<file path="config.mk">
export PLATFORM = asap7
export DESIGN_NAME = fifo_wr_arbiter_flat
export DESIGN_NICKNAME = d
export VERILOG_FILES = /design/src/rtl/fifo_wr_arbiter_if.sv /design/src/rtl/fifo_wr_arbiter.sv /design/src/flat_wrapper.sv
export SDC_FILE = /design/constraint.sdc
export NUM_CORES = 1
export LEC_CHECK = 0
export ABC_AREA = 1
export ABC_CLOCK_PERIOD_IN_PS = 740
export BUFFER_PORTS_ARGS = -buffer_cell BUFx2_ASAP7_75t_R
export CORE_MARGIN = 1.5
export CORE_UTILIZATION = 50
export CORNER = TC
export CTS_CLUSTER_DIAMETER = 40
export DETAILED_ROUTE_END_ITERATION = 8
export PLACE_DENSITY_LB_ADDON = 0.15
export SLEW_MARGIN = 20
export SYNTH_ARGS = -nofsm -noshare
export SYNTH_HDL_FRONTEND = slang
export SYNTH_SLANG_ARGS = --single-unit
</file>
<file path="constraint.sdc">
# times in ps, capacitances in fF
create_clock -name wclk -period 740 [get_ports wclk]
set_clock_uncertainty 10 [all_clocks]
set_input_delay 74 -clock wclk [delete_from_list [all_inputs] [get_ports wclk]]
set_output_delay 74 -clock wclk [all_outputs]
set_load 0.5 [all_outputs]
</file>
<file path="src/rtl/fifo_wr_arbiter_if.sv">
// Bundle of requester-side and FIFO-write-port signals shared by the arbiter.
interface fifo_wr_arbiter_if #(
  parameter int unsigned NUM_REQ    = 4,
  parameter int unsigned DATA_WIDTH = 8
);
  localparam int unsigned GNT_W = $clog2(NUM_REQ);

  logic [NUM_REQ-1:0]            req;
  logic [NUM_REQ*DATA_WIDTH-1:0] req_data;
  logic [NUM_REQ-1:0]            ack;
  logic                          wfull;
  logic                          winc;
  logic [DATA_WIDTH-1:0]         wdata;
  logic                          busy;
  logic [GNT_W-1:0]              gnt_id;

  // Environment side: requesters plus the FIFO full flag.
  modport master (
    output req, req_data, wfull,
    input  ack, winc, wdata, busy, gnt_id
  );

  // Arbiter side.
  modport slave (
    input  req, req_data, wfull,
    output ack, winc, wdata, busy, gnt_id
  );
endinterface

</file>
<file path="src/rtl/fifo_wr_arbiter.sv">
// Burst-limited round-robin arbiter for the FIFO write port (write-clock domain).
module fifo_wr_arbiter #(
  parameter int unsigned NUM_REQ    = 4,
  parameter int unsigned DATA_WIDTH = 8,
  parameter int unsigned BURST_LEN  = 4,
  localparam int unsigned GNT_W     = $clog2(NUM_REQ)
) (
  input logic              wclk,
  input logic              wrst,
  fifo_wr_arbiter_if.slave bus
);

  localparam int unsigned CNT_W = $clog2(BURST_LEN + 1);

  typedef enum logic [0:0] {StIdle, StGrant} state_e;

  state_e           state_q, state_d;
  logic [GNT_W-1:0] gnt_id_q, gnt_id_d;
  logic [GNT_W-1:0] last_id_q, last_id_d;
  logic [CNT_W-1:0] burst_cnt_q, burst_cnt_d;

  logic [GNT_W-1:0]      scan_base;
  logic [GNT_W-1:0]      cand;
  logic [GNT_W-1:0]      pick_id;
  logic                  pick_found;
  logic                  accept;
  logic                  release_gnt;
  logic [NUM_REQ-1:0]    ack;
  logic                  winc;
  logic [DATA_WIDTH-1:0] wdata;

  // Round-robin pick: scan base+1 .. base+NUM_REQ, so base itself is tried last.
  always_comb begin
    scan_base  = (state_q == StIdle) ? last_id_q : gnt_id_q;
    cand       = '0;
    pick_id    = '0;
    pick_found = 1'b0;
    for (int unsigned k = 1; k <= NUM_REQ; k++) begin
      cand = GNT_W'((32'(scan_base) + k) % NUM_REQ);
      if (!pick_found && bus.req[cand]) begin
        pick_found = 1'b1;
        pick_id    = cand;
      end
    end
  end

  // Next-state and write-port outputs.
  always_comb begin
    state_d     = state_q;
    gnt_id_d    = gnt_id_q;
    last_id_d   = last_id_q;
    burst_cnt_d = burst_cnt_q;
    ack         = '0;
    winc        = 1'b0;
    wdata       = '0;
    accept      = 1'b0;
    release_gnt = 1'b0;
    unique case (state_q)
      StIdle: begin
        if (pick_found) begin
          state_d     = StGrant;
          gnt_id_d    = pick_id;
          burst_cnt_d = '0;
        end
      end
      StGrant: begin
        wdata  = bus.req_data[32'(gnt_id_q) * DATA_WIDTH +: DATA_WIDTH];
        // A full FIFO stalls the burst; the grant is kept.
        accept = bus.req[gnt_id_q] & ~bus.wfull;
        if (accept) begin
          winc          = 1'b1;
          ack[gnt_id_q] = 1'b1;
          burst_cnt_d   = burst_cnt_q + CNT_W'(1);
        end
        release_gnt = !bus.req[gnt_id_q] ||
                      (accept && (burst_cnt_q + CNT_W'(1) == CNT_W'(BURST_LEN)));
        if (release_gnt) begin
          last_id_d   = gnt_id_q;
          burst_cnt_d = '0;
          // Direct hand-over keeps the write stream free of bubbles.
          if (pick_found) begin
            gnt_id_d = pick_id;
          end else begin
            state_d = StIdle;
          end
        end
      end
      default: state_d = StIdle;
    endcase
  end

  // State registers with synchronous reset; requester 0 wins first after reset.
  always_ff @(posedge wclk) begin
    if (wrst) begin
      state_q     <= StIdle;
      gnt_id_q    <= '0;
      last_id_q   <= GNT_W'(NUM_REQ - 1);
      burst_cnt_q <= '0;
    end else begin
      state_q     <= state_d;
      gnt_id_q    <= gnt_id_d;
      last_id_q   <= last_id_d;
      burst_cnt_q <= burst_cnt_d;
    end
  end

  assign bus.ack    = ack;
  assign bus.winc   = winc;
  assign bus.wdata  = wdata;
  assign bus.busy   = (state_q == StGrant);
  assign bus.gnt_id = gnt_id_q;

endmodule

</file>
<file path="src/flat_wrapper.sv">
// flat-port wrapper written by rule: the top's interface ports become plain ports
module fifo_wr_arbiter_flat 
#(
  parameter int unsigned NUM_REQ    = 4,
  parameter int unsigned DATA_WIDTH = 8,
  parameter int unsigned BURST_LEN  = 4,
  localparam int unsigned GNT_W     = $clog2(NUM_REQ)
)
  (wclk, wrst, bus_req, bus_req_data, bus_wfull, bus_ack, bus_winc, bus_wdata, bus_busy, bus_gnt_id);
  fifo_wr_arbiter_if #(.NUM_REQ(NUM_REQ), .DATA_WIDTH(DATA_WIDTH)) bus_i ();
  input logic wclk;
  input logic wrst;
  input wire logic [$bits(bus_i.req)-1:0] bus_req;
  input wire logic [$bits(bus_i.req_data)-1:0] bus_req_data;
  input wire logic [$bits(bus_i.wfull)-1:0] bus_wfull;
  output wire logic [$bits(bus_i.ack)-1:0] bus_ack;
  output wire logic [$bits(bus_i.winc)-1:0] bus_winc;
  output wire logic [$bits(bus_i.wdata)-1:0] bus_wdata;
  output wire logic [$bits(bus_i.busy)-1:0] bus_busy;
  output wire logic [$bits(bus_i.gnt_id)-1:0] bus_gnt_id;
  assign bus_i.req = bus_req;
  assign bus_i.req_data = bus_req_data;
  assign bus_i.wfull = bus_wfull;
  assign bus_ack = bus_i.ack;
  assign bus_winc = bus_i.winc;
  assign bus_wdata = bus_i.wdata;
  assign bus_busy = bus_i.busy;
  assign bus_gnt_id = bus_i.gnt_id;
  fifo_wr_arbiter #(.NUM_REQ(NUM_REQ), .DATA_WIDTH(DATA_WIDTH), .BURST_LEN(BURST_LEN)) u_core (.wclk(wclk), .wrst(wrst), .bus(bus_i));
endmodule
</file>
<file path="asap7_excerpts/config.mk">
# Some lines of asap7/config.mk
# The design's config.mk overrides what is set with ?=.
export DONT_USE_CELLS          = *x1p*_ASAP7* *xp*_ASAP7*
export DONT_USE_CELLS          += SDF* ICG*
export PLACE_DENSITY ?= 0.60
export MIN_ROUTING_LAYER       ?= M2
export MIN_CLK_ROUTING_LAYER   ?= M4
export MAX_ROUTING_LAYER       ?= M7
</file>
<file path="asap7_excerpts/tech.lef">
# Some lines of asap7/lef/asap7_tech_1x_201209.lef
LAYER M1
  TYPE ROUTING ;
  DIRECTION VERTICAL ;
  PITCH 0.036 ;
  WIDTH 0.018 ;
END M1
LAYER M2
  TYPE ROUTING ;
  DIRECTION HORIZONTAL ;
  WIDTH 0.018 ;
  PITCH 0.045 0.036 ;
END M2
LAYER M3
  TYPE ROUTING ;
  DIRECTION VERTICAL ;
  PITCH 0.036 ;
  WIDTH 0.018 ;
END M3
LAYER M4
  TYPE ROUTING ;
  DIRECTION HORIZONTAL ;
  PITCH 0.048 ;
  WIDTH 0.024 ;
END M4
LAYER M5
  TYPE ROUTING ;
  DIRECTION VERTICAL ;
  PITCH 0.048 ;
  WIDTH 0.024 ;
END M5
LAYER M6
  TYPE ROUTING ;
  DIRECTION HORIZONTAL ;
  PITCH 0.064 ;
  WIDTH 0.032 ;
END M6
LAYER M7
  TYPE ROUTING ;
  DIRECTION VERTICAL ;
  PITCH 0.064 ;
  WIDTH 0.032 ;
  TYPE ROUTING ;
  DIRECTION VERTICAL ;
END M7
# Some lines of asap7/lef/asap7sc7p5t_28_R_1x_220121a.lef
SITE asap7sc7p5t
  CLASS CORE ;
  SIZE 0.054 BY 0.270 ;
END asap7sc7p5t
</file>
<file path="asap7_excerpts/setRC.tcl">
# Some lines of asap7/setRC.tcl
# Resistance in kohm and capacitance in fF, per um of wire. Final timing uses extracted values instead.
set_layer_rc -layer M2 -resistance 4.62311E-02 -capacitance 1.84542E-01
set_layer_rc -layer M3 -resistance 3.63251E-02 -capacitance 1.53955E-01
set_layer_rc -layer M4 -resistance 2.03083E-02 -capacitance 1.89434E-01
set_layer_rc -layer M5 -resistance 1.93005E-02 -capacitance 1.71593E-01
set_layer_rc -layer M6 -resistance 1.18619E-02 -capacitance 1.76146E-01
set_layer_rc -layer M7 -resistance 1.25311E-02 -capacitance 1.47030E-01
set_wire_rc -signal -resistance 3.23151E-02 -capacitance 1.73323E-01
set_wire_rc -clock -resistance 5.13971E-02 -capacitance 1.44549E-01
</file>
<file path="asap7_excerpts/cells.lib">
/* Parts of the Liberty data used for synthesis and timing (excerpt, values as in the source). It
   holds, for a selection of cell families, the type with the most total area after synthesis of the
   first run. It also covers part of the worst setup path after synthesis of the first run. Some of
   that path's arcs have their delay table, with only the index points near the path's slews and
   loads. All files have the units and conditions of the first. Everything else is left out. */
/* asap7/lib/NLDM/asap7sc7p5t_AO_RVT_TT_nldm_211120.lib.gz */
library (asap7sc7p5t_AO_RVT_TT_nldm_211120) {
  delay_model : table_lookup;
  capacitive_load_unit (1,ff);
  leakage_power_unit : "1pW";
  time_unit : "1ps";
  voltage_unit : "1V";
  input_threshold_pct_fall : 50;
  input_threshold_pct_rise : 50;
  nom_temperature : 25;
  nom_voltage : 0.7;
  output_threshold_pct_fall : 50;
  output_threshold_pct_rise : 50;
  slew_lower_threshold_pct_fall : 10;
  slew_lower_threshold_pct_rise : 10;
  slew_upper_threshold_pct_fall : 90;
  slew_upper_threshold_pct_rise : 90;
  operating_conditions (PVT_0P7V_25C) {
    process : 1;
    temperature : 25;
    voltage : 0.7;
  }
  cell (AO22x1_ASAP7_75t_R) {
    area : 0.13122;
    leakage_power () {
      value : 109.675;
    }
    pin (Y) {
      direction : output;
      function : "(A1 * A2) + (B1 * B2)";
      max_capacitance : 46.08;
    }
    pin (A1) {
      direction : input;
      capacitance : 0.373286;
    }
    pin (A2) {
      direction : input;
      capacitance : 0.408576;
    }
    pin (B1) {
      direction : input;
      capacitance : 0.396932;
    }
    pin (B2) {
      direction : input;
      capacitance : 0.423442;
    }
  }
}
/* asap7/lib/NLDM/asap7sc7p5t_INVBUF_RVT_TT_nldm_220122.lib.gz */
library (asap7sc7p5t_INVBUF_RVT_TT_nldm_211120) {
  lu_table_template (delay_template_7x7_x1) {
    variable_1 : input_net_transition;
    variable_2 : total_output_net_capacitance;
  }
  cell (BUFx5_ASAP7_75t_R) {
    area : 0.11664;
    pin (Y) {
      direction : output;
      function : "A";
      max_capacitance : 184.32;
      timing () {
        related_pin : "A";
        timing_sense : positive_unate;
        timing_type : combinational;
        cell_rise (delay_template_7x7_x1) {
          index_1 ("10, 20, 40");
          index_2 ("2.88, 5.76, 11.52");
          values ( \
            "21.929, 25.018, 30.3061", \
            "25.5312, 28.5915, 33.8334", \
            "31.8288, 34.9056, 40.1994" \
          );
        }
      }
    }
    pin (A) {
      direction : input;
      capacitance : 0.629797;
    }
  }
  cell (INVx1_ASAP7_75t_R) {
    area : 0.04374;
    pin (Y) {
      direction : output;
      function : "!A";
      max_capacitance : 46.08;
      timing () {
        related_pin : "A";
        timing_sense : negative_unate;
        timing_type : combinational;
        cell_fall (delay_template_7x7_x1) {
          index_1 ("40, 80");
          index_2 ("0.72, 1.44");
          values ( \
            "13.269, 17.8226", \
            "17.3575, 23.7179" \
          );
        }
      }
    }
    pin (A) {
      direction : input;
      capacitance : 0.619928;
    }
  }
}
/* asap7/lib/NLDM/asap7sc7p5t_OA_RVT_TT_nldm_211120.lib.gz */
library (asap7sc7p5t_OA_RVT_TT_nldm_211120) {
  lu_table_template (delay_template_7x7_x1) {
    variable_1 : input_net_transition;
    variable_2 : total_output_net_capacitance;
  }
  cell (OAI21x1_ASAP7_75t_R) {
    area : 0.11664;
    leakage_power () {
      value : 140.085;
    }
    pin (Y) {
      direction : output;
      function : "(!A1 * !A2) + (!B)";
      max_capacitance : 46.08;
      timing () {
        related_pin : "A2";
        timing_sense : negative_unate;
        timing_type : combinational;
        cell_rise (delay_template_7x7_x1) {
          index_1 ("5, 10, 20, 40");
          index_2 ("0.72, 1.44");
          values ( \
            "10.3322, 13.1683", \
            "11.6909, 14.5349", \
            "14.1583, 17.2087", \
            "17.7709, 21.4119" \
          );
        }
      }
    }
    pin (A1) {
      direction : input;
      capacitance : 1.1124;
    }
    pin (A2) {
      direction : input;
      capacitance : 0.952497;
    }
    pin (B) {
      direction : input;
      capacitance : 1.25069;
    }
  }
}
/* asap7/lib/NLDM/asap7sc7p5t_SEQ_RVT_TT_nldm_220123.lib */
library (asap7sc7p5t_SEQ_RVT_TT_nldm_220123) {
  lu_table_template (delay_template_7x7) {
    variable_1 : input_net_transition;
    variable_2 : total_output_net_capacitance;
  }
  cell (DFFHQNx1_ASAP7_75t_R) {
    area : 0.2916;
    leakage_power () {
      value : 229.737;
    }
    pin (QN) {
      direction : output;
      function : "IQN";
      max_capacitance : 46.08;
      timing () {
        related_pin : "CLK";
        timing_sense : non_unate;
        timing_type : rising_edge;
        cell_rise (delay_template_7x7) {
          index_1 ("5, 10");
          index_2 ("0.72, 1.44");
          values ( \
            "46.8856, 51.7585", \
            "48.6113, 53.4897" \
          );
        }
      }
    }
    pin (CLK) {
      direction : input;
      capacitance : 0.474736;
    }
    pin (D) {
      direction : input;
      capacitance : 0.558822;
    }
    ff (IQN,IQNN) {
      clocked_on : "CLK";
      next_state : "!D";
    }
  }
}
/* asap7/lib/NLDM/asap7sc7p5t_SIMPLE_RVT_TT_nldm_211120.lib.gz */
library (asap7sc7p5t_SIMPLE_RVT_TT_nldm_211120) {
  lu_table_template (delay_template_7x7_x1) {
    variable_1 : input_net_transition;
    variable_2 : total_output_net_capacitance;
  }
  cell (AND3x1_ASAP7_75t_R) {
    area : 0.08748;
    pin (Y) {
      direction : output;
      function : "(A * B * C)";
      max_capacitance : 46.08;
      timing () {
        related_pin : "A";
        timing_sense : positive_unate;
        timing_type : combinational;
        cell_rise (delay_template_7x7_x1) {
          index_1 ("10, 20, 40, 80");
          index_2 ("0.72, 1.44");
          values ( \
            "23.199, 27.0287", \
            "26.0651, 29.7847", \
            "30.938, 34.7693", \
            "37.527, 41.366" \
          );
        }
      }
    }
    pin (A) {
      direction : input;
      capacitance : 0.589755;
    }
    pin (B) {
      direction : input;
      capacitance : 0.553015;
    }
    pin (C) {
      direction : input;
      capacitance : 0.55229;
    }
  }
  cell (NAND2x1_ASAP7_75t_R) {
    area : 0.08748;
    leakage_power () {
      value : 91.2355;
    }
    pin (Y) {
      direction : output;
      function : "(!A) + (!B)";
      max_capacitance : 46.08;
    }
    pin (A) {
      direction : input;
      capacitance : 0.990183;
    }
    pin (B) {
      direction : input;
      capacitance : 0.990331;
    }
  }
  cell (NOR2x1_ASAP7_75t_R) {
    area : 0.08748;
    pin (Y) {
      direction : output;
      function : "(!A * !B)";
      max_capacitance : 46.08;
      timing () {
        related_pin : "A";
        timing_sense : negative_unate;
        timing_type : combinational;
        cell_fall (delay_template_7x7_x1) {
          index_1 ("10, 20, 40");
          index_2 ("0.72, 1.44, 2.88");
          values ( \
            "10.4794, 12.9493, 17.715", \
            "13.661, 16.4268, 21.2972", \
            "18.1092, 21.9899, 28.065" \
          );
        }
      }
    }
    pin (A) {
      direction : input;
      capacitance : 1.00136;
    }
    pin (B) {
      direction : input;
      capacitance : 1.01718;
    }
  }
}
</file>
### Use of the excerpt's cells after synthesis of the first run

Instances and area:

| cell | count | total area (µm²) |
|---|---|---|
| OAI21x1 | 24 | 2.799 |
| DFFHQNx1 | 8 | 2.333 |
| AO22x1 | 17 | 2.231 |
| NAND2x1 | 18 | 1.575 |
| NOR2x1 | 15 | 1.312 |
| INVx1 | 18 | 0.787 |
| BUFx5 | 1 | 0.117 |
| AND3x1 | 1 | 0.087 |
| other types (21) | 69 | 8.369 |
| all cells | 171 | 19.610 |

### Cell delays on the worst setup path before layout of the first run

Ideal clock, no wire load.

| start of the path | value |
|---|---|
| kind | register -> output |
| clock arrival at the launching flip-flop | 0.0 ps |

Arc by arc:

| cell | pins | edges | input transition (ps) | fanout | load capacitance (fF) | cell delay (ps) |
|---|---|---|---|---|---|---|
| DFFHQNx1 | CLK -> QN | rise -> rise | 0.0 | 1 | 0.63 | 44.6 |
| BUFx5 | A -> Y | rise -> rise | 17.0 | 7 | 8.11 | 29.7 |
| INVx2 | A -> Y | rise -> fall | 20.5 | 2 | 1.51 | 9.9 |
| NOR2x1 | B -> Y | fall -> rise | 10.1 | 10 | 4.28 | 23.9 |
| INVx1 | A -> Y | rise -> fall | 41.4 | 1 | 0.95 | 14.9 |
| OAI21x1 | A2 -> Y | fall -> rise | 16.2 | 1 | 0.96 | 14.2 |
| NOR2x1 | A -> Y | rise -> fall | 19.9 | 1 | 0.62 | 13.2 |
| INVx1 | A -> Y | fall -> rise | 12.5 | 5 | 4.02 | 22.8 |
| AND3x1 | A -> Y | rise -> rise | 37.7 | 1 | 0.53 | 29.4 |
| BUFx2 | A -> Y | rise -> rise | 12.0 | 5 | 2.60 | 22.2 |
| AND2x2 | B -> Y | rise -> rise | 15.6 | 1 | 0.50 | 20.4 |

| end of the path | value |
|---|---|
| arrival | 245.1 ps |
| required time | 656.0 ps |
| path slack | 410.9 ps |

==> run summary, run 1 <==
ANT cells -> 0
sum of negative setup slack -> 0 ps
Worst VDD drop -> 2160 uV
Worst path slowest cell -> DFFHQNx1
Gate Count Post-Synth -> 171
Crit. End Element -> output pin
synth unique cells -> 29
DR WL M3 -> 248 um
worst reg2reg startpoint -> u_core.bus.busy
Via Count -> 1709
P_sw -> 101 uW
status -> completed
H-tree Lvls -> 1
TritonCTS clock tree -> done
clock share of power -> 4.7%
hold depth -> 2
Final Max Slew Viols -> 0
Post-Route WL -> 489 um
Core Area -> 36.9 um^2
Syn Nets -> 210
#FFs+latches synth -> 8
antenna viol nets, final -> 0
Die H -> 9.26 um
largest net degree at the start of global routing -> 18
Crit Path Class -> reg2out
initial DRC count -> 26
crit path time final -> 429 ps
yosys warns -> 1
GRT Overall Usage -> 6.79%
R2R cell count -> 9
number of global-route vias before repair -> 1631
area grow syn2layout -> 24.2%
hold slack final -> 45.8 ps
post-CTS sizing -> 0
mean area per synthesized cell -> 0.115 um^2
wl on M2 -> 181 um
Initial Utilization -> 53.2%
clock sinks -> 8
# IOs -> 55
Nets -> 263
CTS clk-pin slew, worst paths -> 16 ps
commonest non-fill, non-tap cell in the layout -> BUFx2
row cnt -> 22
power per cell area -> 7320 nW/um^2
Max Clock Freq -> 2.33 GHz
startpoint types -> flop
most frequent cells in the layout -> 57 x BUFx2, 24 x OAI21x1, 18 x INVx1, 18 x NAND2x1
fillers -> 220
layout cell share with drive strength beyond 1 -> 41.4%
wire length per cell -> 1.84 um
Setup violations, final -> 0
Root Buffer -> BUFx2
# port buffers -> 54
cell area after synthesis -> 19.6 um^2
Worst Setup SP -> u_core.bus.gnt_id[1]
fin crit share -> 57.9%
Final Hold Fails -> 0
Initial DRT Pass Iterations -> 2
DR WL M4 -> 41 um
Max Root-Sink Buffers -> 2
die width -> 9.26 um
hold bufs inserted after CTS -> 0
max-cap viol count -> 0
min-delay src -> wrst
Post-CTS Setup Inserts -> 0
design internal power -> 77.6 uW
grt ovf -> 0
drt via density -> 6.42
Slew @ Worst Pin -> 148 ps
drc violations -> 0
Pleak -> 0.0185 uW
critical-path cell list -> INVx2 -> NOR2x1 -> INVx1 -> OAI21x1 -> NOR2x1 -> INVx1 -> AND3x1 -> AND2x2 -> BUFx2
RSZ-0062 raised after global routing -> no
Slew HR -> 53.7%
Placer Congestion -> 0.536
post-layout power -> 178 uW
sequential share of the synthesized area -> 11.9%
Reg power frac -> 14.7%
crit path max fanout -> 10
worst-skew pair later-pin latency -> 37 ps
Worst path max stage delay -> 90 ps
number of buffers created by CTS -> 3
Switching Share -> 56.5%
combinational share of power -> 80.6%
Worst Path Arrival -> 345 ps
first-pass GRT wire length -> 770 um
DP HPWL -> 433 um
hold crit path type -> in2reg
required time of the worst setup path -> 656 ps
Die Footprint -> 85.8 um^2
==> area by class of cell <==
class / count / area, um^2 / area share (%)
inverter: 21 / 1.09 / 4.49
timing repair buffer: 54 / 3.94 / 16.2
tap: 44 / 1.28 / 5.27
clock buffer: 3 / 0.219 / 0.898
sequential: 8 / 2.33 / 9.58
multi-input combinational: 136 / 15.5 / 63.6
==> critical path, delay by kind of cell, from the launching register on <==
kind	cells	cell delay (ps)
simple gates	4	118
flops	1	90
compound gates	1	16
buf+inv	4	81
==> power by group through the flow <==
stage	clock [uW]	combinational (uW)	sequential, uW
3_3_place_gp	0	142	26.5
3_5_place_dp	0	144	26.7
4_1_cts	8.56	144	26.2
6_report	8.39	144	26.2
2_1_floorplan	0	131	20.8
5_1_grt	8.90	150	26.5
==> stage by stage <==
stage | cells | worst slack [ps] | instance area (um^2) | util, %
finish | 266 | 311 | 24.4 | 66.0
global route | 266 | 297 | 24.4 | 66.0
CTS | 266 | 311 | 24.4 | 66.0
detailed placement | 263 | 337 | 24.1 | 65.5
global placement | 263 | 348 | 24.1 | 65.5
floorplan | 171 | 411 | 19.6 | -
==> per-layer routing <==
metal | GRT usage (%) | part of all wire (%) | vias to the layer above
M2 | 14.3 | 37 | 901
M7 | 0 | 0 | -
M3 | 14.5 | 51 | 95
M5 | 1.90 | 3.5 | 0
M4 | 2.02 | 8.4 | 22
M6 | 0 | 0 | 0
M1 | - | - | 691
==> worst paths after layout <==
kind / endpoint / slack, ps
worst min-delay path: u_core.burst_cnt_q[2] / 46
worst max register to register: u_core.bus.gnt_id[0] / 343
worst max-delay path: bus_ack[2] / 311
worst min register to register: u_core.last_id_q[1] / 62
==> synth_stat cells (all sizes together) <==
cell | count | area (um^2)
NAND3 | 4 | 0.773
OAI21 | 24 | 2.80
AO221 | 1 | 0.146
INV | 21 | 1.09
NOR3 | 2 | 0.321
AO22 | 17 | 2.23
OR3 | 1 | 0.0875
AO21 | 4 | 0.365
XOR2 | 2 | 0.321
AOI22 | 1 | 0.146
AOI21 | 17 | 1.98
OA21 | 9 | 0.919
XNOR2 | 2 | 0.321
BUF | 6 | 0.685
AND2 | 8 | 0.700
NOR2 | 18 | 1.75
AND3 | 1 | 0.0875
DFFHQN | 8 | 2.33
AND4 | 1 | 0.102
NAND2 | 24 | 2.45
==> cell families after synthesis <==
group | synth area share (%)
AOI/OAI and AO/OA | 43.8
xor gates and xnor gates | 3.27
buffers and inverters | 9.07
DFF | 11.9
and+or+nand+nor | 32.0
==> registers in the layout, summed over array words and instances (netlist names) <==
signal              cells
u_core.bus.busy         1
u_core.burst_cnt_q      3
u_core.last_id_q        2
u_core.bus.gnt_id       2
(Power assumes the default switching activity.)
==> run 2: changes to the inputs <==
--- a/config.mk
+++ b/config.mk
@@ -5,11 +5,11 @@
 export SDC_FILE = /design/constraint.sdc
 export NUM_CORES = 1
 export LEC_CHECK = 0
-export ABC_AREA = 1
-export ABC_CLOCK_PERIOD_IN_PS = 740
+export ABC_AREA = 0
+export ABC_CLOCK_PERIOD_IN_PS = 357
 export BUFFER_PORTS_ARGS = -buffer_cell BUFx2_ASAP7_75t_R
 export CORE_MARGIN = 1.5
-export CORE_UTILIZATION = 50
+export CORE_UTILIZATION = 43
 export CORNER = TC
 export CTS_CLUSTER_DIAMETER = 40
 export DETAILED_ROUTE_END_ITERATION = 8
==> constraint.sdc (replaced) <==
# times in ps, capacitances in fF
create_clock -name wclk -period 357 [get_ports wclk]
set_clock_uncertainty 10 [all_clocks]
set_input_delay 35.7 -clock wclk [delete_from_list [all_inputs] [get_ports wclk]]
set_output_delay 35.7 -clock wclk [all_outputs]
set_load 0.5 [all_outputs]
==> run 2 against run 1 <==
  * Die area decreased by 12%
  * Clock-buffer cell count stayed put
  * Clock power increased by 110%
  * Design area decreased by 22%
  * Power fell by 14%
  * Combinational power fell by 32%
  * Routed wire length fell by 24%
  * Hold slack got worse by 39 ps
  * Synthesized cell count is 22% lower
  * Area after synthesis shrank 29%
  * Register-to-register slack lost 280 ps
  * Global-route usage shrank 1.0 points
  * Largest power group unchanged
==> run summary, run 2 <==
xor/xnor share of the synthesized area -> 0%
ranking of synthesized cells by area -> DFFHQNx1 17%, AO21x1 16%, AND2x2 13%
Worst Path Arrival -> 297 ps
r2r setup slk -> 59 ps
Die H -> 8.71 um
combinational share of power -> 63.3%
worst reg2reg startpoint -> u_core.bus.gnt_id[1]
Slew HR -> 63.1%
cell accounting for the most synthesized area -> DFFHQNx1
P_sw -> 56.7 uW
first-pass GRT wire length -> 590 um
#FFs+latches synth -> 8
clock sinks -> 8
drc violations -> 0
row cnt -> 20
sequential standard cell area -> 2.33 um^2
hold crit path type -> in2reg
Setup violations, final -> 0
Crit. End Element -> output pin
Max Root-Sink Buffers -> 2
sum of negative setup slack -> 0 ps
number of global-route vias before repair -> 1358
mean area per synthesized cell -> 0.104 um^2
fin area -> 18.9 um^2
Reg power frac -> 25.2%
synth unique cells -> 21
number of buffers created by CTS -> 3
RSZ-0062 raised after global routing -> no
drt via density -> 6.22
Via Count -> 1399
Worst VDD drop -> 4510 uV
DP HPWL -> 313 um
Commonest cells post-synth -> 25 x AO21x1, 20 x AND2x2, 13 x OR2x2
commonest non-fill, non-tap cell in the layout -> BUFx2
Crit Path Class -> reg2out
crit path max fanout -> 13
Critical R2R Capture -> u_core.bus.gnt_id[0]
Largest Register -> u_core.burst_cnt_q
sequential share of the synthesized area -> 16.7%
power per cell area -> 8130 nW/um^2
Syn Nets -> 173
required time of the worst setup path -> 311 ps
post-synthesis compound-gate area fraction -> 39.4%
fillers -> 191
yosys warns -> 1
WHS Endpoint -> u_core.burst_cnt_q[0]
area grow syn2layout -> 35.2%
Pleak -> 0.0157 uW
Root Buffer -> BUFx2
Post-Route WL -> 371 um
design internal power -> 97.2 uW
grt ovf -> 0
layout cell share with drive strength beyond 1 -> 60.5%
status -> completed
die width -> 8.71 um
count leader, synth -> AO21x1
Max Clock Freq -> 2.92 GHz
CTS clk-pin slew, worst paths -> 16 ps
ANT cells -> 0
Final Max Slew Viols -> 0
max-cap viol count -> 0
Core Area -> 30.6 um^2
TritonCTS clock tree -> done
Multi-input gate area -> 10.5 um^2
Die Footprint -> 75.8 um^2
synthesized-area fraction occupied by adder cells -> 0%
GRT Overall Usage -> 5.76%
most frequent cells in the layout -> 57 x BUFx2, 25 x AO21x1, 20 x AND2x2
Gate Count Post-Synth -> 134
R2R cell count -> 5
antenna viol nets, final -> 0
# port buffers -> 54
number of flip-flops in the largest register -> 3
crit path time final -> 342 ps
Slew @ Worst Pin -> 118 ps
Synth top area share -> 16.7%
worst-skew pair later-pin latency -> 37 ps
H-tree Lvls -> 1
Final Hold Fails -> 0
initial DRC count -> 39
Placer Congestion -> 0.497
largest family of logic cells by synthesized area -> compound AO/OA/AOI/OAI gates
Post-CTS Setup Inserts -> 0
FFs w/ async S/R, synth -> 0%
top_reg_cell synth -> DFFHQNx1
startpoint types -> flop
simple logic cell fraction of the synthesized area -> 35.9%
placed cell area -> 18.7 um^2
Switching Share -> 36.8%
post-layout power -> 154 uW
wire length per cell -> 1.65 um
min-delay src -> wrst
Nets -> 226
clock share of power -> 11.5%
fin crit share -> 95.9%
cell area after synthesis -> 14.0 um^2
Initial DRT Pass Iterations -> 2
Initial Utilization -> 45.7%
# IOs -> 55
largest net degree at the start of global routing -> 21
hold depth -> 2
run 2: changes by cell type in the layout (fill, tap and decap cells not counted), moves of 13 or more:
cell / change
OR2x2: +13
AO22x1: -16
AOI21x1: -14
AO21x1: +22
OAI21x1: -23
run 2: cell families (layout without fill, tap and decap cells):
family,Yosys count,in the layout
AO/OA/AOI/OAI,50,50
buffers and inverters,20,71
flip-flops,8,8
AND/OR/NAND/NOR,56,56
run 2: power groups by stage:
stage	logic, uW	clock network (uW)	registers (uW)
detailed placement	97.9	0	39.5
floorplan	77.2	0	37.8
finish	97.4	17.7	38.9
global route	102	18.5	39.3
global placement	97.0	0	39.3
CTS	98.0	17.8	38.9
run 2: worst max path at each step:
stage	startpoint	end	slack (ps)	cells past startpoint
floorplan	u_core.bus.gnt_id[0]	bus_wdata[0]	102	5
global placement	u_core.bus.gnt_id[0]	bus_wdata[3]	47	5
detailed placement	u_core.bus.gnt_id[0]	bus_wdata[3]	41	5
CTS	u_core.bus.gnt_id[1]	bus_ack[2]	15	5
global route	u_core.bus.gnt_id[1]	bus_ack[2]	4	5
finish	u_core.bus.gnt_id[1]	bus_ack[2]	15	5
run 2: metal layers:
layer / global-route usage [%] / wire length, um / share of wire [%]
M7: 0 / 0 / 0
M6: 0 / 0 / 0
M5: 3.19 / 29 / 7.8
M4: 2.45 / 29 / 7.8
M3: 11.6 / 181 / 49
M2: 10.9 / 129 / 35
run 2: timing repair:
| action | in CTS | in global routing |
|---|---|---|
| setup endpoints to repair | 8 | 0 |
| resized for setup | 1 | 0 |
| hold buffers | 0 | 0 |
run 2: cell type report:
cell class / count / area share [%]
multi-input combinational: 106 / 55.7
timing repair buffer: 56 / 21.7
sequential: 8 / 12.3
tap: 40 / 6.16
inverter: 12 / 2.93
clock buffer: 3 / 1.16
run 2: critical path, stage by stage (launching register included):
cell and delay, ps:
DFFHQNx1 80, INVx2 36, OA211x2 60, NOR3x1 31, AND3x1 30, BUFx2 19
run 2: metrics by stage:
stage          utilization [%]  hold slack, ps  setup slack (ps)  instances
2_1_floorplan                -            41.2               102        134
3_3_place_gp              61.0            44.0              46.5        222
3_5_place_dp              61.0            44.0              40.9        222
4_1_cts                   61.8            7.87              15.1        225
5_1_grt                   61.8            7.93              3.97        225
6_report                  61.8            7.14              14.7        225
